[config.mk]
export PLATFORM = ihp-sg13g2
export DESIGN_NAME = id_ex_stage
export DESIGN_NICKNAME = d
export VERILOG_FILES = /design/src/rtl/id_ex_stage.sv
export SDC_FILE = /design/constraint.sdc
export NUM_CORES = 1
export LEC_CHECK = 0
export BUFFER_PORTS_ARGS = -buffer_cell sg13g2_buf_2
export CORE_ASPECT_RATIO = 1.25
export CORE_MARGIN = 17
export CORE_UTILIZATION = 51
export CTS_BUF_LIST = sg13g2_buf_8
export DETAILED_ROUTE_END_ITERATION = 7
export PLACE_DENSITY = 0.89
export SLEW_MARGIN = 20
export SYNTH_ARGS = -nofsm -noshare
export SYNTH_HDL_FRONTEND = slang
export SYNTH_SLANG_ARGS = --single-unit
[constraint.sdc]
create_clock -name clk -period 5.4 [get_ports clk]
set_input_delay 0.54 -clock clk [delete_from_list [all_inputs] [get_ports clk]]
set_output_delay 0.54 -clock clk [all_outputs]
set_load 0.03 [all_outputs]
[src/rtl/id_ex_stage.sv]
//------------------------------------------------------------------------------
// Module      : id_ex_stage
// Description : Decode/execute pipeline register for a reduced RV32I ALU
//               subset. Decodes R-type (0110011) and I-type (0010011)
//               instructions into an ALU opcode plus two 32-bit operands and
//               holds them for the execute stage under stall/flush control.
//               Optional macro ID_EX_BYPASS_EN enables writeback-to-operand
//               forwarding at accept time.
// Revision    : 1.0 - initial release
//------------------------------------------------------------------------------
`default_nettype none

module id_ex_stage (
  input  logic        clk,
  input  logic        reset,
  input  logic        in_valid,
  output logic        in_ready,
  input  logic [31:0] instr,
  input  logic [31:0] rs1_data,
  input  logic [31:0] rs2_data,
  input  logic        stall,
  input  logic        flush,
  input  logic        wb_valid,
  input  logic [4:0]  wb_rd,
  input  logic [31:0] wb_data,
  output logic        ex_valid,
  output logic [3:0]  alu_operation,
  output logic [31:0] alu_rs1,
  output logic [31:0] alu_rs2,
  output logic [4:0]  rd_addr,
  output logic        illegal
);

  // Major opcodes accepted by this stage
  localparam logic [6:0] OPC_REG = 7'b0110011;
  localparam logic [6:0] OPC_IMM = 7'b0010011;

  // funct3 field values
  localparam logic [2:0] F3_ADD  = 3'b000;
  localparam logic [2:0] F3_SLL  = 3'b001;
  localparam logic [2:0] F3_SLT  = 3'b010;
  localparam logic [2:0] F3_SLTU = 3'b011;
  localparam logic [2:0] F3_XOR  = 3'b100;
  localparam logic [2:0] F3_SRL  = 3'b101;
  localparam logic [2:0] F3_OR   = 3'b110;
  localparam logic [2:0] F3_AND  = 3'b111;

  // ALU opcode encoding presented to execute
  localparam logic [3:0] ALU_NONE = 4'd0;
  localparam logic [3:0] ALU_AND  = 4'd1;
  localparam logic [3:0] ALU_OR   = 4'd2;
  localparam logic [3:0] ALU_ADD  = 4'd3;
  localparam logic [3:0] ALU_SUB  = 4'd4;
  localparam logic [3:0] ALU_SLL  = 4'd5;
  localparam logic [3:0] ALU_SRA  = 4'd6;
  localparam logic [3:0] ALU_SRL  = 4'd7;
  localparam logic [3:0] ALU_SLT  = 4'd8;
  localparam logic [3:0] ALU_XOR  = 4'd9;

  // Instruction fields
  logic [6:0]  opcode;
  logic [2:0]  funct3;
  logic        alt_bit;
  logic [4:0]  rs1_idx;
  logic [4:0]  rs2_idx;
  logic [4:0]  rd_idx;
  logic [31:0] imm_i;
  logic [31:0] shamt_i;
  logic        is_reg;
  logic        is_imm;
  logic        is_shift;

  assign opcode   = instr[6:0];
  assign funct3   = instr[14:12];
  assign alt_bit  = instr[30];
  assign rs1_idx  = instr[19:15];
  assign rs2_idx  = instr[24:20];
  assign rd_idx   = instr[11:7];
  assign imm_i    = {{20{instr[31]}}, instr[31:20]};
  assign shamt_i  = {27'd0, instr[24:20]};
  assign is_reg   = (opcode == OPC_REG);
  assign is_imm   = (opcode == OPC_IMM);
  assign is_shift = (funct3 == F3_SLL) || (funct3 == F3_SRL);

  // Source operands after optional writeback forwarding. Forwarding is only
  // ever applied to the instruction being accepted; a held entry keeps the
  // operands it captured.
  logic [31:0] src1;
  logic [31:0] src2;

`ifdef ID_EX_BYPASS_EN
  logic wb_hit_rs1;
  logic wb_hit_rs2;

  assign wb_hit_rs1 = wb_valid && (wb_rd != 5'd0) && (wb_rd == rs1_idx);
  assign wb_hit_rs2 = wb_valid && (wb_rd != 5'd0) && (wb_rd == rs2_idx) && is_reg;
  assign src1       = wb_hit_rs1 ? wb_data : rs1_data;
  assign src2       = wb_hit_rs2 ? wb_data : rs2_data;
`else
  // Writeback ports exist for pin compatibility but carry no function here.
  logic unused_bypass;

  assign unused_bypass = ^{wb_valid, wb_rd, wb_data, rs1_idx};
  assign src1          = rs1_data;
  assign src2          = rs2_data;
`endif

  // Decoded (pre-register) view of the incoming instruction
  logic        dec_illegal;
  logic [3:0]  dec_op;
  logic [31:0] dec_rs1;
  logic [31:0] dec_rs2;

  // Translate opcode/funct3/bit30 into an ALU operation and pick operand B
  always_comb begin
    dec_illegal = 1'b0;
    dec_op      = ALU_NONE;
    dec_rs1     = src1;
    dec_rs2     = src2;

    if (!(is_reg || is_imm)) begin
      dec_illegal = 1'b1;
    end else begin
      case (funct3)
        F3_ADD:  dec_op = (is_reg && alt_bit) ? ALU_SUB : ALU_ADD;
        F3_AND:  dec_op = ALU_AND;
        F3_OR:   dec_op = ALU_OR;
        F3_XOR:  dec_op = ALU_XOR;
        F3_SLT:  dec_op = ALU_SLT;
        F3_SLTU: dec_illegal = 1'b1;
        F3_SLL: begin
          dec_op = ALU_SLL;
          // slli has no alternate form; bit 30 set is an encoding fault
          if (is_imm && alt_bit) begin
            dec_illegal = 1'b1;
          end
        end
        F3_SRL:  dec_op = alt_bit ? ALU_SRA : ALU_SRL;
        default: dec_illegal = 1'b1;
      endcase

      // Immediate forms replace operand B; shifts use the 5-bit shamt only
      if (is_imm) begin
        dec_rs2 = is_shift ? shamt_i : imm_i;
      end
    end

    // Faulted instructions travel with scrubbed payload
    if (dec_illegal) begin
      dec_op  = ALU_NONE;
      dec_rs1 = 32'd0;
      dec_rs2 = 32'd0;
    end
  end

  // Pipeline register state
  logic        ex_valid_q, ex_valid_d;
  logic        illegal_q,  illegal_d;
  logic [3:0]  alu_op_q,   alu_op_d;
  logic [31:0] alu_rs1_q,  alu_rs1_d;
  logic [31:0] alu_rs2_q,  alu_rs2_d;
  logic [4:0]  rd_addr_q,  rd_addr_d;
  logic        ready;
  logic        accept;

  // The slot can take a new entry whenever it is empty or being drained
  assign ready  = !flush && (!ex_valid_q || !stall);
  assign accept = in_valid && ready;

  // Next-state selection: flush beats everything, then accept/bubble, else hold
  always_comb begin
    ex_valid_d = ex_valid_q;
    illegal_d  = illegal_q;
    alu_op_d   = alu_op_q;
    alu_rs1_d  = alu_rs1_q;
    alu_rs2_d  = alu_rs2_q;
    rd_addr_d  = rd_addr_q;

    if (flush) begin
      ex_valid_d = 1'b0;
      illegal_d  = 1'b0;
    end else if (accept) begin
      ex_valid_d = 1'b1;
      illegal_d  = dec_illegal;
      alu_op_d   = dec_op;
      alu_rs1_d  = dec_rs1;
      alu_rs2_d  = dec_rs2;
      rd_addr_d  = rd_idx;
    end else if (ready) begin
      // Slot drained with nothing to replace it: emit a bubble
      ex_valid_d = 1'b0;
    end
  end

  // State register with asynchronous clear
  always_ff @(posedge clk or posedge reset) begin
    if (reset) begin
      ex_valid_q <= 1'b0;
      illegal_q  <= 1'b0;
      alu_op_q   <= 4'd0;
      alu_rs1_q  <= 32'd0;
      alu_rs2_q  <= 32'd0;
      rd_addr_q  <= 5'd0;
    end else begin
      ex_valid_q <= ex_valid_d;
      illegal_q  <= illegal_d;
      alu_op_q   <= alu_op_d;
      alu_rs1_q  <= alu_rs1_d;
      alu_rs2_q  <= alu_rs2_d;
      rd_addr_q  <= rd_addr_d;
    end
  end

  assign in_ready      = ready;
  assign ex_valid      = ex_valid_q;
  assign illegal       = illegal_q;
  assign alu_operation = alu_op_q;
  assign alu_rs1       = alu_rs1_q;
  assign alu_rs2       = alu_rs2_q;
  assign rd_addr       = rd_addr_q;

endmodule

`default_nettype wire

==> impl_metrics.json, run 1 <==
{
  "cp-start-kind": "input pin",
  "wl_metal2_mm": 8.15,
  "area_growth_pct": 29.9,
  "p_per_area_mw_per_mm2": 146,
  "antenna_found_initial": 0,
  "clock_skew_ps": 2.11,
  "postCtsSetupBuffers": 0,
  "cts_buffers": 17,
  "post-route-min-period_ps": 2170,
  "avgSynthCellArea_um2": 17.1,
  "metal3_wirelength_mm": 6.36,
  "num_rows": 32,
  "cts_max_path_buffers": 2,
  "coreArea_mm2": 0.0122,
  "grtUsageTotal": 0.0937,
  "utilization": 0.696,
  "final_cell_mix": "buf_2, inv_1, dfrbpq_1, nand2_1, o21ai_1",
  "ant_nets": 0,
  "hold_class": "reg2reg",
  "vias": 3169,
  "drcViolationCount": 0,
  "p_leak_uw": 0.295,
  "clk_pin_slew_ps": 30,
  "cts.sinks": 75,
  "syn_nets": 521,
  "cts_max_level": 4,
  "die_w_um": 135,
  "rsz0062_at_grt": "false",
  "critPathMaxFanout": 8,
  "overflow": 0,
  "cts_resized": 0,
  "io_pins": 215,
  "critPathCaptureType": "register",
  "postCtsHoldBufs": 0,
  "setup_viol_count_final": 0,
  "finalHoldViolCount": 0,
  "grt_pass1_vias": 3270,
  "gp_congestion": 0.555,
  "worst_slew_pin_slew_ps": 755,
  "grt_max_degree": 17,
  "io_buffers": 171,
  "setup_tns_ps": 0,
  "grt_pass1_wl_mm": 22.4,
  "postSynthCellCount": 382,
  "clock-root-buffer": "buf_8",
  "tap-cell-count": 0,
  "max_stage_delay_ps": 610,
  "clk_latency_ps": 220,
  "ys_ff_latch": 75,
  "routed_wirelength_mm": 14.8,
  "ys_seq_area_frac": 0.563,
  "violations": "fanout limit",
  "ys_types": 22,
  "nets": 729,
  "diodes": 0,
  "start_util": 0.536,
  "netlist_area_mm2": 0.00653,
  "ir_drop_v": 0.00131,
  "drt-vias-per-instance": 5.34,
  "layout-drive-gt1-share": 0.319,
  "required_ps": 5490,
  "worstSetupPathType": "in2reg",
  "cp_slowest_cell": "nor4_1",
  "cts_tree": "done",
  "post-dp-hpwl_mm": 12.2,
  "reg2reg_slack_ps": 3800,
  "relSlewSlack": 0.699,
  "arrival_ps": 2260,
  "fin_crit_sh": 0.402,
  "drtIter0Drc": 161,
  "die_area_mm2": 0.0217,
  "cap_viol_max_count": 0,
  "wl_metal4_um": 310,
  "first_pass_iters": 6,
  "final_common_cell": "buf_2",
  "status": "finished, violations left",
  "fmax_mhz": 461,
  "drv_fanout": 1,
  "wl_per_cell_um": 25.0,
  "crit_chain": "buf_2 -> or2_1 -> nor4_1 -> buf_1 -> buf_1 -> mux2_1 -> o21ai_1",
  "cp_common_cell": "buf_1",
  "maxSlewViolCount": 0,
  "fp.dieH_um": 161,
  "yosys_warnings": 1
}
[per-layer routing]
layer   GRT usage  vias to the layer above  share of wire
Metal1          -                     1689              -
Metal2      0.244                     1409           0.55
Metal3      0.141                       65           0.43
Metal4          0                        6          0.021
Metal5          0                        -         0.0015
[where the power goes]
part | internal (uW) | switching [uW] | total (uW)
combinational | 42.3 | 49.8 | 92.1
clock | 231 | 143 | 374
sequential | 765 | 3.72 | 769
[sequential cells by signal (all words and copies together), names as in the netlist]
| signal | flops |
|---|---|
| rd_addr | 5 |
| alu_operation | 4 |
| ex_valid | 1 |
| alu_rs2 | 32 |
| illegal | 1 |
| alu_rs1 | 32 |
[through the flow]
step / setup WS (ps) / hold WS, ps / area, um2 / total power, uW / instances
after floorplan: 3350 / 353 / 6530 / 825 / 382
after global placement: 3120 / 271 / 8050 / 864 / 571
after detailed placement: 3040 / 276 / 8050 / 868 / 571
after CTS: 3280 / 284 / 8480 / 1240 / 593
after global routing: 3140 / 295 / 8480 / 1280 / 593
final: 3230 / 282 / 8480 / 1240 / 593
[cells by family after synthesis]
kind of cell	share of synthesized area
AO/OA/AOI/OAI	0.124
buffers and inverters	0.107
flip-flops	0.563
multiplexers	0.0917
AND/OR/NAND/NOR	0.114
[Yosys cell counts (all sizes together)]
cell     n  area [um2]
a21o     6        76.2
a21oi   11        99.8
and2     2        18.1
buf     22         319
dfrbpq  75        3670
inv     70         381
mux2    33         599
nand2   71         515
nand2b   4        36.3
nand3    3        27.2
nand3b   1        12.7
nand4    2        21.8
nor2     2        14.5
nor2b    7        63.5
nor3     1        16.3
nor4     1        10.9
o21ai   70         635
or2      1        9.07
[area by class of cell]
type	instances	area, um2
fill	567	3710
clock buffer	17	401
sequential	75	3670
timing repair buffer	211	1840
multi-input combinational	215	2160
clock inverter	5	27.2
inverter	70	381
[worst paths after layout]
kind | cells past startpoint | from | to
setup / recovery | 7 | instr[6] | alu_rs2[22]
hold / removal | 2 | alu_rs1[25] | alu_rs1[25]
setup reg to reg | 7 | ex_valid | alu_rs1[9]
hold reg to reg | 2 | alu_rs1[25] | alu_rs1[25]
max in group asynchronous | 5 | reset | alu_rs1[26]
min in group asynchronous | 2 | reset | alu_rs1[14]
[critical path: cells and delay by family]
kind	cells	cell delay (ps)
simple gates	2	730
compound gates	1	100
mux	1	220
buf+inv	3	670
Power figures use the tool's default switching activity.
==> inputs of run 2 (changes only) <==
Settings changed: CORE_UTILIZATION 51 to 47, PLACE_DENSITY 0.89 to 0.83.
Clock period 5.4 ns to 2.1 ns, I/O delays scaled along.
==> run 2 against run 1 <==
Against the previous run: the run still ends with fanout limit unresolved; first-iteration DRC count is 32% lower; sequential share of layout area is 0.30 points lower; critical path type is now reg2reg; highest routed layer is now Metal4; critical path depth is 1 lower; global-route usage is 0.49 points lower; core utilization is 6.3 points lower; clock-buffer cell count stayed put; largest cell class unchanged; combinational power grew to 2.6 times the previous value; via count is 0.41% higher; power grew to 2.6 times the previous value; sequential power grew to 2.6 times the previous value; die area is 6.5% higher.
==> impl_metrics.json, run 2 (same netlist as run 1, synthesis figures left out) <==
{
  "vias": 3182,
  "rsz0062_at_grt": "false",
  "min_from": "flush",
  "cts_resized": 0,
  "cap_viol_max_count": 0,
  "use_metal3": 0.128,
  "p_leak_uw": 0.364,
  "postCtsHoldBufs": 0,
  "fp.dieH_um": 166,
  "antenna_found_initial": 0,
  "ff2ff_path_depth": 6,
  "clock_skew_ps": 2.50,
  "cp_slowest_cell": "buf_1",
  "ir_drop_v": 0.00380,
  "grt_use_metal2": 0.240,
  "cts.sinks": 75,
  "cts_max_level": 4,
  "status": "finished, violations left",
  "num_rows": 34,
  "grt_pass1_vias": 3272,
  "setup_tns_ps": 0,
  "fin_crit_sh": 0.638,
  "die_area_mm2": 0.0231,
  "use_metal4": 0,
  "ant_nets": 0,
  "max_stage_delay_ps": 210,
  "hold_class": "in2reg",
  "overflow": 0,
  "fmax_mhz": 747,
  "worst_slew_pin_slew_ps": 227,
  "routed_wirelength_mm": 15.0,
  "grtUsageTotal": 0.0888,
  "maxSlewViolCount": 0,
  "violations": "fanout limit",
  "cp-start-kind": "register",
  "drcViolationCount": 0,
  "nets": 737,
  "finalHoldViolCount": 0,
  "arrival_ps": 1430,
  "start_util": 0.483,
  "required_ps": 2190,
  "io_pins": 215,
  "clock-root-buffer": "buf_8",
  "rr_endpoint": "alu_rs2[30]",
  "grt_max_degree": 17,
  "coreArea_mm2": 0.0135,
  "p_per_area_mw_per_mm2": 372,
  "critPathCaptureType": "register",
  "total_power_uw": 3180,
  "clk_pin_slew_ps": 30,
  "layout-drive-gt1-share": 0.316,
  "crit_chain": "a21oi_1 -> and2_1 -> nand3_1 -> buf_1 -> buf_1 -> o21ai_1",
  "critPathMaxFanout": 8,
  "cp_num_buf_inv": 2,
  "die_w_um": 139,
  "area_growth_pct": 30.8,
  "clk_latency_ps": 220,
  "post-route-min-period_ps": 1340,
  "fillers": 697,
  "post-dp-hpwl_mm": 12.4,
  "cp_common_cell": "buf_1",
  "relSlewSlack": 0.910,
  "busiest_layer": "Metal2",
  "drt-vias-per-instance": 5.29,
  "cts_max_path_buffers": 2,
  "wl_per_cell_um": 25.0,
  "whs_path_depth": 2,
  "crit_family": "buffers and inverters",
  "diodes": 0,
  "final_cell_mix": "buf_2, inv_1, dfrbpq_1, nand2_1, o21ai_1",
  "tap-cell-count": 0,
  "postCtsSetupBuffers": 0,
  "io_buffers": 171,
  "first_pass_iters": 4,
  "final_common_cell": "buf_2",
  "worstHoldEndpoint": "ex_valid",
  "cts_tree": "done",
  "reg2reg_slack_ps": 760,
  "cts_buffers": 17,
  "drtIter0Drc": 109,
  "grt_pass1_wl_mm": 23.0,
  "gp_congestion": 0.539,
  "setup_viol_count_final": 0,
  "drv_fanout": 1,
  "worstSetupPathType": "reg2reg",
  "r2r-start": "ex_valid"
}
run 2: cell type report:
cell class	count	area (um2)	share of cell area
multi-input cells	215	2160	0.252
clock inverters	5	27.2	0.00319
inverters	70	381	0.0446
clock buffers	17	401	0.0470
flip-flops and latches	75	3670	0.430
repair buffers	219	1900	0.223
run 2: per-layer routing:
metal	vias up	routed length, um
Metal1	1707	-
Metal2	1429	8540
Metal3	46	6040
Metal4	0	431
Metal5	-	0
run 2: through the flow:
stage | utilization | setup slack [ps] | std cells | instance area (um2) | hold slack, ps
CTS | 0.632 | 739 | 601 | 8540 | 115
detailed placement | 0.600 | 635 | 579 | 8110 | 276
global placement | 0.600 | 664 | 579 | 8110 | 271
global route | 0.632 | 632 | 601 | 8540 | 111
floorplan | - | 378 | 382 | 6530 | 266
finish | 0.632 | 761 | 601 | 8540 | 131
run 2: worst max path at each step:
stage                   from                to  depth (start not counted)
finish              ex_valid       alu_rs2[30]                          6
global route        ex_valid       alu_rs2[30]                          6
CTS                 ex_valid       alu_rs2[30]                          6
global placement    instr[6]       alu_rs2[22]                          7
detailed placement  instr[6]       alu_rs2[30]                          7
floorplan              reset  alu_operation[0]                          1
run 2: where the power goes:
group	switching, uW	internal (uW)
clock network	368	595
logic	129	110
registers	9.77	1970
==> inputs of run 3 (changes only) <==
Clock period 2.1 ns to 1.3 ns, I/O delays scaled along.
==> run 3 against run 2 <==
Against the previous run: the run still ends with fanout limit unresolved; first-iteration DRC count grew 48%; worst hold slack got worse by 81 ps; wire length grew 0.35%; power is 62% higher; die area stayed put; core utilization is 0.42 points higher; sequential power is 62% higher; sequential share of layout area shrank 0.28 points; critical path type unchanged.
==> impl_metrics.json, run 3 (same netlist as run 1, synthesis figures left out) <==
{
  "worst_slew_pin_slew_ps": 246,
  "critPathMaxFanout": 8,
  "ant_nets": 0,
  "p_leak_uw": 0.365,
  "grt_pass1_vias": 3387,
  "cp_num_buf_inv": 2,
  "fillers": 690,
  "cts.sinks": 75,
  "max_stage_delay_ps": 180,
  "clock_skew_ps": 5.91,
  "cp_slowest_cell": "dfrbpq_1",
  "cts_max_path_buffers": 2,
  "coreArea_mm2": 0.0135,
  "setup_viol_count_final": 0,
  "status": "finished, violations left",
  "cts_max_level": 4,
  "vias": 3125,
  "antenna_found_initial": 0,
  "io_buffers": 171,
  "wl_per_cell_um": 25.0,
  "busiest_layer": "Metal2",
  "maxSlewViolCount": 0,
  "area_growth_pct": 31.6,
  "clk_pin_slew_ps": 30,
  "clock-root-buffer": "buf_8",
  "final_cell_mix": "buf_2, dfrbpq_1, inv_1, nand2_1, o21ai_1",
  "grtUsageTotal": 0.0894,
  "cap_viol_max_count": 0,
  "routed_wirelength_mm": 15.1,
  "relSlewSlack": 0.902,
  "required_ps": 1380,
  "r2r-start": "ex_valid",
  "use_metal4": 0.000589,
  "utilization": 0.636,
  "io_pins": 215,
  "rsz0062_at_grt": "false",
  "p_per_area_mw_per_mm2": 598,
  "rr_endpoint": "alu_rs1[9]",
  "final_common_cell": "buf_2",
  "nets": 739,
  "overflow": 0,
  "grt_pass1_wl_mm": 23.2,
  "design_area_mm2": 0.00860,
  "hold-worst-slack_ps": 49.8,
  "diodes": 0,
  "start_util": 0.483,
  "grt_use_metal2": 0.241,
  "reg2reg_slack_ps": 150,
  "ir_drop_v": 0.00569,
  "die_w_um": 139,
  "setup_tns_ps": 0,
  "postCtsSetupBuffers": 0,
  "drtIter0Drc": 161,
  "drt-vias-per-instance": 5.18,
  "post-dp-hpwl_mm": 12.5,
  "die_area_mm2": 0.0231,
  "drcViolationCount": 0,
  "crit_family": "compound AO/OA/AOI/OAI gates",
  "violations": "fanout limit",
  "whs_path_depth": 2,
  "grt_max_degree": 17,
  "num_rows": 34,
  "fin_crit_sh": 0.888,
  "gp_congestion": 0.546,
  "cp-start-kind": "register",
  "fmax_mhz": 866,
  "finalHoldViolCount": 0,
  "drv_fanout": 1,
  "arrival_ps": 1240,
  "use_metal3": 0.129,
  "tap-cell-count": 0,
  "layout-drive-gt1-share": 0.333,
  "placed_area_mm2": 0.00817,
  "worstHoldEndpoint": "ex_valid",
  "min_from": "flush",
  "cts_buffers": 17,
  "critPathCaptureType": "register",
  "total_power_uw": 5140,
  "post-route-min-period_ps": 1150,
  "crit_chain": "a21oi_1 -> and2_1 -> nand3_1 -> buf_4 -> buf_1 -> o21ai_1",
  "ff2ff_path_depth": 6,
  "worstSetupPathType": "reg2reg",
  "fp.dieH_um": 166,
  "hold_class": "in2reg",
  "clk_latency_ps": 230,
  "cts_tree": "done",
  "first_pass_iters": 4
}
run 3: cell count changes in the layout (fill, tap and decap cells not counted):
cell and delta:
buf_1 -8, buf_2 +6, buf_4 +4, inv_1 -1, inv_2 +1
run 3: cell type report:
type	count	area, um2	area share
Timing Repair Buffer	221	1960	0.228
Inverter	70	383	0.0445
Multi-Input combinational cell	215	2160	0.251
Sequential cell	75	3670	0.427
Clock inverter	5	27.2	0.00317
Clock buffer	17	401	0.0466
run 3: worst max path at each step:
stage | startpoint | endpoint | slack, ps | cells after the start
floorplan | ex_valid | alu_operation[0] | 70 | 7
global placement | instr[6] | alu_rs2[1] | 110 | 7
detailed placement | instr[6] | alu_rs2[14] | 60 | 7
CTS | ex_valid | alu_rs2[23] | 110 | 6
global route | ex_valid | alu_rs2[14] | 30 | 6
finish | ex_valid | alu_rs1[9] | 150 | 6
run 3: power by group:
group          total, uW  switching (uW)  internal, uW
Clock               1550             590           961
Combinational        392             211           181
Sequential          3200            15.7          3180
Total               5140             817          4320
run 3: layer usage:
metal   up-vias  part of all wire  wire (um)
Metal5        -                 0          0
Metal4        0            0.0087        131
Metal3       34              0.40       6050
Metal2     1382              0.59       8880
Metal1     1709                 -          -
run 3: worst register-to-register path, stage delays in order, from the launching register on:
cell and delay [ps]:
dfrbpq_1 180, a21oi_1 140, and2_1 150, nand3_1 120, buf_4 130, buf_1 150
o21ai_1 140
run 3: what timing repair did:
action / 4_1_cts / 5_1_grt
hold buffers: 0 / 0
setup endpoints to repair: 0 / 1
resized for setup: 0 / 1
run 3: stage by stage:
stage / instances / setup slack (ps)
2_1_floorplan: 382 / 68.3
3_3_place_gp: 581 / 108
3_5_place_dp: 581 / 58.5
4_1_cts: 603 / 115
5_1_grt: 603 / 27.5
6_report: 603 / 146
